[config.mk]
export PLATFORM = ihp-sg13g2
export DESIGN_NAME = decode_seq_stage_flat
export DESIGN_NICKNAME = d
export VERILOG_FILES = /design/src/rtl/decode_seq_stage_if.sv /design/src/rtl/decode_seq_stage.sv /design/src/flat_wrapper.sv
export SDC_FILE = /design/constraint.sdc
export NUM_CORES = 1
export LEC_CHECK = 0
export BUFFER_PORTS_ARGS = -buffer_cell sg13g2_buf_2
export CORE_MARGIN = 17
export CORE_UTILIZATION = 55
export CTS_CLUSTER_SIZE = 7
export DETAILED_ROUTE_END_ITERATION = 7
export PLACE_DENSITY_LB_ADDON = 0.15
export REMOVE_ABC_BUFFERS = 1
export SYNTH_ARGS = -nofsm -noshare
export SYNTH_HDL_FRONTEND = slang
export SYNTH_SLANG_ARGS = --single-unit
[constraint.sdc]
create_clock -name Clk -period 2.21 [get_ports Clk]
set_input_delay 0.442 -clock Clk [delete_from_list [all_inputs] [get_ports Clk]]
set_output_delay 0.442 -clock Clk [all_outputs]
set_load 0.01 [all_outputs]
[src/rtl/decode_seq_stage_if.sv]
// decode_seq_stage_if: fetch-to-decode handshake plus the registered ID/EX
// slot produced by decode_seq_stage.
//   in_valid/in_ready/in_instr/in_pc : fetch word handshake
//   out_*                            : ID/EX register contents
// The master modport is the surrounding pipeline and the slave modport is the
// decode stage. Parameters must match those of the decode_seq_stage instance.
interface decode_seq_stage_if #(
   parameter int DATA_W  = 16,
   parameter int REG_CNT = 8,
   parameter int PC_W    = 32
);
   localparam int AW = $clog2(REG_CNT);

   logic              in_valid;
   logic              in_ready;
   logic [15:0]       in_instr;
   logic [PC_W-1:0]   in_pc;

   logic              out_valid;
   logic [4:0]        out_opcode;
   logic [DATA_W-1:0] out_rsrc;
   logic [DATA_W-1:0] out_rdst;
   logic [AW-1:0]     out_rsrc_addr;
   logic [AW-1:0]     out_rdst_addr;
   logic [DATA_W-1:0] out_push_data;
   logic              out_push;
   logic              out_call;
   logic              out_int;
   logic              out_second;
   logic              out_flush;

   modport master (
      output in_valid, in_instr, in_pc,
      input  in_ready,
      input  out_valid, out_opcode, out_rsrc, out_rdst, out_rsrc_addr,
             out_rdst_addr, out_push_data, out_push, out_call, out_int,
             out_second, out_flush
   );

   modport slave (
      input  in_valid, in_instr, in_pc,
      output in_ready,
      output out_valid, out_opcode, out_rsrc, out_rdst, out_rsrc_addr,
             out_rdst_addr, out_push_data, out_push, out_call, out_int,
             out_second, out_flush
   );
endinterface

[src/rtl/decode_seq_stage.sv]
// decode_seq_stage: instruction decode stage with register file, load-use
// hazard stall, and a sequencer that expands CALL and interrupt entry into
// two stack-push slots followed by a pipeline flush slot.
// Ports:
//   Clk, Rst                : clock (rising edge), asynchronous active-low reset
//   bus (slave)             : fetch handshake in, registered ID/EX slot out
//   intr_req                : level interrupt request, latched as pending
//   ex_flush                : branch-taken flush from EX, drops the accepted word
//   wb_en/wb_addr/wb_data   : register file write-back
//   ex_memread/ex_rdst      : load currently in EX, used for hazard detection
// Optional feature: define WB_BYPASS_EN to make a same-cycle write-back visible
// to the register read (write-through); otherwise the pre-write value is read.
// Instruction layout: [15:11] opcode, [10 -: AW] rsrc, [10-AW -: AW] rdst.
module decode_seq_stage #(
   parameter int         DATA_W  = 16,
   parameter int         REG_CNT = 8,
   parameter int         PC_W    = 32,
   parameter logic [4:0] CALL_OP = 5'b11010,
   localparam int        AW      = $clog2(REG_CNT)
) (
   input  logic              Clk,
   input  logic              Rst,
   decode_seq_stage_if.slave bus,
   input  logic              intr_req,
   input  logic              ex_flush,
   input  logic              wb_en,
   input  logic [AW-1:0]     wb_addr,
   input  logic [DATA_W-1:0] wb_data,
   input  logic              ex_memread,
   input  logic [AW-1:0]     ex_rdst
);

   typedef enum logic [2:0] {S_IDLE, S_CALL2, S_INT1, S_INT2, S_FLUSH} state_t;

   state_t            state_q, state_d;
   logic              pending_q, pending_d;
   logic [PC_W-1:0]   pc_save_q, pc_save_d;
   logic [DATA_W-1:0] regs_q [REG_CNT];
   logic [DATA_W-1:0] regs_d [REG_CNT];

   logic              valid_q, valid_d;
   logic [4:0]        opcode_q, opcode_d;
   logic [DATA_W-1:0] rsrc_q, rsrc_d;
   logic [DATA_W-1:0] rdst_q, rdst_d;
   logic [AW-1:0]     rsrc_addr_q, rsrc_addr_d;
   logic [AW-1:0]     rdst_addr_q, rdst_addr_d;
   logic [DATA_W-1:0] push_data_q, push_data_d;
   logic              push_q, push_d;
   logic              call_q, call_d;
   logic              intr_q, intr_d;
   logic              second_q, second_d;
   logic              flush_q, flush_d;

   logic [4:0]        opcode;
   logic [AW-1:0]     rsrc_addr, rdst_addr;
   logic [DATA_W-1:0] rsrc_val, rdst_val;
   logic              hazard, in_ready, accept;
   logic              unused_instr_bits;

   assign opcode            = bus.in_instr[15:11];
   assign rsrc_addr         = bus.in_instr[10 -: AW];
   assign rdst_addr         = bus.in_instr[10-AW -: AW];
   assign unused_instr_bits = ^bus.in_instr[10-2*AW:0];

   assign hazard   = ex_memread && ((ex_rdst == rsrc_addr) || (ex_rdst == rdst_addr));
   // Reset is folded in so the stage never advertises readiness while held in reset.
   assign in_ready = Rst && (state_q == S_IDLE) && !pending_q && !hazard;
   assign accept   = bus.in_valid && in_ready;

   always_comb begin
      rsrc_val = regs_q[rsrc_addr];
      rdst_val = regs_q[rdst_addr];
`ifdef WB_BYPASS_EN
      if (wb_en && (wb_addr == rsrc_addr)) rsrc_val = wb_data;
      if (wb_en && (wb_addr == rdst_addr)) rdst_val = wb_data;
`endif
   end

   always_comb begin
      regs_d = regs_q;
      if (wb_en) regs_d[wb_addr] = wb_data;
   end

   always_comb begin
      state_d     = state_q;
      pending_d   = pending_q | intr_req;
      pc_save_d   = pc_save_q;
      valid_d     = 1'b0;
      opcode_d    = '0;
      rsrc_d      = '0;
      rdst_d      = '0;
      rsrc_addr_d = '0;
      rdst_addr_d = '0;
      push_data_d = '0;
      push_d      = 1'b0;
      call_d      = 1'b0;
      intr_d      = 1'b0;
      second_d    = 1'b0;
      flush_d     = 1'b0;
      unique case (state_q)
         S_IDLE: begin
            if (pending_q && !hazard) begin
               // Interrupt entry: the presented word stays unaccepted and its
               // PC becomes the return address pushed by INT1/INT2.
               state_d   = S_INT1;
               pending_d = 1'b0;
               pc_save_d = bus.in_pc;
            end else if (accept && !ex_flush) begin
               valid_d     = 1'b1;
               opcode_d    = opcode;
               rsrc_d      = rsrc_val;
               rdst_d      = rdst_val;
               rsrc_addr_d = rsrc_addr;
               rdst_addr_d = rdst_addr;
               if (opcode == CALL_OP) begin
                  call_d      = 1'b1;
                  push_d      = 1'b1;
                  push_data_d = bus.in_pc[DATA_W-1:0];
                  pc_save_d   = bus.in_pc;
                  state_d     = S_CALL2;
               end
            end
         end
         S_CALL2: begin
            push_d      = 1'b1;
            second_d    = 1'b1;
            push_data_d = pc_save_q[DATA_W +: DATA_W];
            state_d     = S_FLUSH;
         end
         S_INT1: begin
            intr_d      = 1'b1;
            push_d      = 1'b1;
            push_data_d = pc_save_q[DATA_W-1:0];
            state_d     = S_INT2;
         end
         S_INT2: begin
            intr_d      = 1'b1;
            push_d      = 1'b1;
            second_d    = 1'b1;
            push_data_d = pc_save_q[DATA_W +: DATA_W];
            state_d     = S_FLUSH;
         end
         S_FLUSH: begin
            flush_d = 1'b1;
            state_d = S_IDLE;
         end
         default: state_d = S_IDLE;
      endcase
   end

   always_ff @(posedge Clk or negedge Rst) begin
      if (!Rst) begin
         state_q     <= S_IDLE;
         pending_q   <= 1'b0;
         pc_save_q   <= '0;
         regs_q      <= '{default: '0};
         valid_q     <= 1'b0;
         opcode_q    <= '0;
         rsrc_q      <= '0;
         rdst_q      <= '0;
         rsrc_addr_q <= '0;
         rdst_addr_q <= '0;
         push_data_q <= '0;
         push_q      <= 1'b0;
         call_q      <= 1'b0;
         intr_q      <= 1'b0;
         second_q    <= 1'b0;
         flush_q     <= 1'b0;
      end else begin
         state_q     <= state_d;
         pending_q   <= pending_d;
         pc_save_q   <= pc_save_d;
         regs_q      <= regs_d;
         valid_q     <= valid_d;
         opcode_q    <= opcode_d;
         rsrc_q      <= rsrc_d;
         rdst_q      <= rdst_d;
         rsrc_addr_q <= rsrc_addr_d;
         rdst_addr_q <= rdst_addr_d;
         push_data_q <= push_data_d;
         push_q      <= push_d;
         call_q      <= call_d;
         intr_q      <= intr_d;
         second_q    <= second_d;
         flush_q     <= flush_d;
      end
   end

   assign bus.in_ready      = in_ready;
   assign bus.out_valid     = valid_q;
   assign bus.out_opcode    = opcode_q;
   assign bus.out_rsrc      = rsrc_q;
   assign bus.out_rdst      = rdst_q;
   assign bus.out_rsrc_addr = rsrc_addr_q;
   assign bus.out_rdst_addr = rdst_addr_q;
   assign bus.out_push_data = push_data_q;
   assign bus.out_push      = push_q;
   assign bus.out_call      = call_q;
   assign bus.out_int       = intr_q;
   assign bus.out_second    = second_q;
   assign bus.out_flush     = flush_q;

endmodule
[src/flat_wrapper.sv]
// flat-port wrapper written by rule: the top's interface ports become plain ports
module decode_seq_stage_flat 
#(
   parameter int         DATA_W  = 16,
   parameter int         REG_CNT = 8,
   parameter int         PC_W    = 32,
   parameter logic [4:0] CALL_OP = 5'b11010,
   localparam int        AW      = $clog2(REG_CNT)
)
  (Clk, Rst, intr_req, ex_flush, wb_en, wb_addr, wb_data, ex_memread, ex_rdst, bus_in_valid, bus_in_instr, bus_in_pc, bus_in_ready, bus_out_valid, bus_out_opcode, bus_out_rsrc, bus_out_rdst, bus_out_rsrc_addr, bus_out_rdst_addr, bus_out_push_data, bus_out_push, bus_out_call, bus_out_int, bus_out_second, bus_out_flush);
  decode_seq_stage_if #(.DATA_W(DATA_W), .REG_CNT(REG_CNT), .PC_W(PC_W)) bus_i ();
  input  logic Clk;
  input  logic Rst;
  input  logic intr_req;
  input  logic ex_flush;
  input  logic wb_en;
  input  logic [AW-1:0] wb_addr;
  input  logic [DATA_W-1:0] wb_data;
  input  logic ex_memread;
  input  logic [AW-1:0] ex_rdst;
  input wire logic [$bits(bus_i.in_valid)-1:0] bus_in_valid;
  input wire logic [$bits(bus_i.in_instr)-1:0] bus_in_instr;
  input wire logic [$bits(bus_i.in_pc)-1:0] bus_in_pc;
  output wire logic [$bits(bus_i.in_ready)-1:0] bus_in_ready;
  output wire logic [$bits(bus_i.out_valid)-1:0] bus_out_valid;
  output wire logic [$bits(bus_i.out_opcode)-1:0] bus_out_opcode;
  output wire logic [$bits(bus_i.out_rsrc)-1:0] bus_out_rsrc;
  output wire logic [$bits(bus_i.out_rdst)-1:0] bus_out_rdst;
  output wire logic [$bits(bus_i.out_rsrc_addr)-1:0] bus_out_rsrc_addr;
  output wire logic [$bits(bus_i.out_rdst_addr)-1:0] bus_out_rdst_addr;
  output wire logic [$bits(bus_i.out_push_data)-1:0] bus_out_push_data;
  output wire logic [$bits(bus_i.out_push)-1:0] bus_out_push;
  output wire logic [$bits(bus_i.out_call)-1:0] bus_out_call;
  output wire logic [$bits(bus_i.out_int)-1:0] bus_out_int;
  output wire logic [$bits(bus_i.out_second)-1:0] bus_out_second;
  output wire logic [$bits(bus_i.out_flush)-1:0] bus_out_flush;
  assign bus_i.in_valid = bus_in_valid;
  assign bus_i.in_instr = bus_in_instr;
  assign bus_i.in_pc = bus_in_pc;
  assign bus_in_ready = bus_i.in_ready;
  assign bus_out_valid = bus_i.out_valid;
  assign bus_out_opcode = bus_i.out_opcode;
  assign bus_out_rsrc = bus_i.out_rsrc;
  assign bus_out_rdst = bus_i.out_rdst;
  assign bus_out_rsrc_addr = bus_i.out_rsrc_addr;
  assign bus_out_rdst_addr = bus_i.out_rdst_addr;
  assign bus_out_push_data = bus_i.out_push_data;
  assign bus_out_push = bus_i.out_push;
  assign bus_out_call = bus_i.out_call;
  assign bus_out_int = bus_i.out_int;
  assign bus_out_second = bus_i.out_second;
  assign bus_out_flush = bus_i.out_flush;
  decode_seq_stage #(.DATA_W(DATA_W), .REG_CNT(REG_CNT), .PC_W(PC_W), .CALL_OP(CALL_OP)) u_core (.Clk(Clk), .Rst(Rst), .bus(bus_i), .intr_req(intr_req), .ex_flush(ex_flush), .wb_en(wb_en), .wb_addr(wb_addr), .wb_data(wb_data), .ex_memread(ex_memread), .ex_rdst(ex_rdst));
endmodule
==> metrics.txt <==
share of cells above drive strength 1=between 20% and 30%; PD cells=597 nW/um2; Tmin final=1.79 ns; leak pwr=slightly above 0.9 uW; DP HPWL=around 26000 um; Total GRT Usage=9.53%; list of most frequent post-synthesis cells=dfrbpq_1, mux2_1, mux4_1; vias in the first global route=~7000; Syn Std Cell Area=roughly 19000 um2; drt initial violations=239; fill count=roughly 1400; Fin. Hold Viols=0; core box area=between 30000 and 40000 um2; Skew-Pair Late Insertion Delay=0.30 ns; clock skew=0.00661 ns; CP startpoint kind=input port; proportion of netlist area held by the largest area contributor=58.3%; Fmax=around 0.56 GHz; IO Count=roughly 140; outcome=finished clean; synthesized area per cell=around 26 um2; # resized after CTS=0; sw power=between 2000 and 2500 uW; Worst Path Required=1.77 ns; Routed Antenna Nets=0; clock root buffer=buf_8; Final period util=81.1%; Routed WL=between 30000 and 40000 um; largest net degree at the start of global routing=9; multi-input logic area=7010 um2; clock transition at the registers of the reported paths=0.02 ns; Final Setup Violations=0; Layout area overhead=16.6%; worst-margin pin slew=0.550 ns; die height=around 220 um; sw frac=18.0%; CP arrival=around 1.4 ns; die area=between 40000 and 50000 um2; Place WS=0.187 ns; CP Class=in2out; part of the power in registers=between 50% and 60%; row count=48; Rel. slew slack=78.1%; top cells by area, synth=dfrbpq_1, mux2_1, mux4_1; DRC Markers=0; count leader, synth=dfrbpq_1; initial core utilization=a little under three fifths; max-fanout violation count=0; CTS H-tree lvls=3; setup bufs post-CTS=0; Synth Instances=730; total congestion overflow=0; Unique masters post-synth=24; RSZ-0062 raised after global routing=false; Synth Register Bits=approximately 230; fin nets=around 1000; setup TNS=0 ns; n_diodes=0; worst setup margin=0.419 ns; initial antenna violation count=0; Cell Int Power=about 11000 uW; Seq/Total Area, Yosys=approximately three fifths; Hold Buf Count CTS=0; port bufs=~140; TritonCTS buffer count=between 40 and 50; GPL Wtd Cong=about 0.47; Critical Path Sink Type=output pin; via count=between 6000 and 7000; Logic pwr share=between 10% and 20%; top_reg_cell synth=dfrbpq_1; Tap Cells=0; Clock Sinks=roughly 230; register area=11200 um2; cell taking the most area after synthesis=dfrbpq_1; first-pass GRT wire length=between 50000 and 60000 um; CP max FO=7; clock group share of total power=31.5%; TritonCTS clock tree=done; synth warn=1; CTS Buffer Depth=3; Worst Hold Class=in2reg; Die X-Extent=roughly 220 um; maxcap violations=0; Via-to-Cell Ratio=roughly 6.8; final max-slew violation count=0; wire per inst=approximately 37 um; maximum VDD drop=slightly below 0.008 V; router iterations before antenna repair=4
-- final timing paths --
path	start	end	slack (ns)	depth (start not counted)
setup / recovery	bus_in_instr[8]	bus_in_ready	0.42	6
hold / removal	bus_in_instr[15]	u_core.bus.out_opcode[4]	0.30	2
setup reg to reg	u_core.state_q[0]	u_core.bus.out_rdst[15]	0.65	5
hold reg to reg	u_core.state_q[1]	u_core.bus.out_int	0.30	1
max in group asynchronous	Rst	u_core.pc_save_q[17]	0.87	5
min in group asynchronous	Rst	u_core.bus.out_rdst[3]	0.55	2
-- power by group through the flow --
stage | logic, uW | registers (uW) | clock network [uW]
detailed placement | 1860 | 7330 | 0
global route | 2030 | 7370 | 4400
CTS | 1880 | 7300 | 4250
floorplan | 1220 | 7240 | 0
finish | 1880 | 7300 | 4230
global placement | 1820 | 7280 | 0
-- layout make-up --
class                   instances  area share, %
clock buffers                  49           9.03
inverters                      21          0.566
clock inverters                 1         0.0323
repair buffers                236           9.11
flip-flops and latches        229           50.0
multi-input cells             407           31.3
-- cell families after synthesis --
kind of cell,count (synthesis),synth area share [%]
DFF,229,58.3
AOI/OAI and AO/OA,67,3.31
buffers and inverters,94,5.26
muxes,225,27.9
xor gates and xnor gates,6,0.453
and+or+nand+nor,109,4.83
-- per-stage QoR --
stage               area (um2)  power, uW  hold WS, ns  instances  util [%]
floorplan                18400       8460        0.275        657         -
global placement         20400       9100        0.290        893      60.2
detailed placement       20400       9190        0.289        893      60.2
CTS                      22400      13400        0.274        943      66.2
global route             22400      13800        0.261        943      66.2
finish                   22400      13400        0.297        943      66.2
-- cells in the final DEF (no fill, tap or decap), types with 8 or more instances in the layout --
cell type,Yosys,layout
buf_8,14,13
buf_16,2,40
mux2_1,161,161
buf_1,35,86
nor2_1,40,40
and2_1,12,12
dfrbpq_1,229,229
buf_2,20,146
a21oi_1,32,32
nor2b_1,36,36
nand2b_1,8,8
mux4_1,64,64
a22oi_1,16,16
inv_1,20,20
o21ai_1,19,19
-- flip-flops by register name, indices dropped and copies added, names as in the netlist, 5 cells and up --
name and cells:
u_core.pc_save_q 32, u_core.bus.out_push_data 16, u_core.bus.out_opcode 5, u_core.bus.out_rsrc 16
u_core.bus.out_rdst 16, u_core.regs_q 128
-- routing by layer --
metal	vias to the layer above	track usage, %	wire [um]
Metal1	3289	-	-
Metal2	3026	23.7	18800
Metal4	0	0	311
Metal5	-	0	0
Metal3	56	15.3	15900
-- worst max-delay path, stage by stage --
cell and delay (ns):
buf_2 0.14, xnor2_1 0.14, nand4_1 0.07, nand4_1 0.32, nor2_1 0.12, buf_2 0.12
No activity file was read; power rests on OpenSTA's default activity.
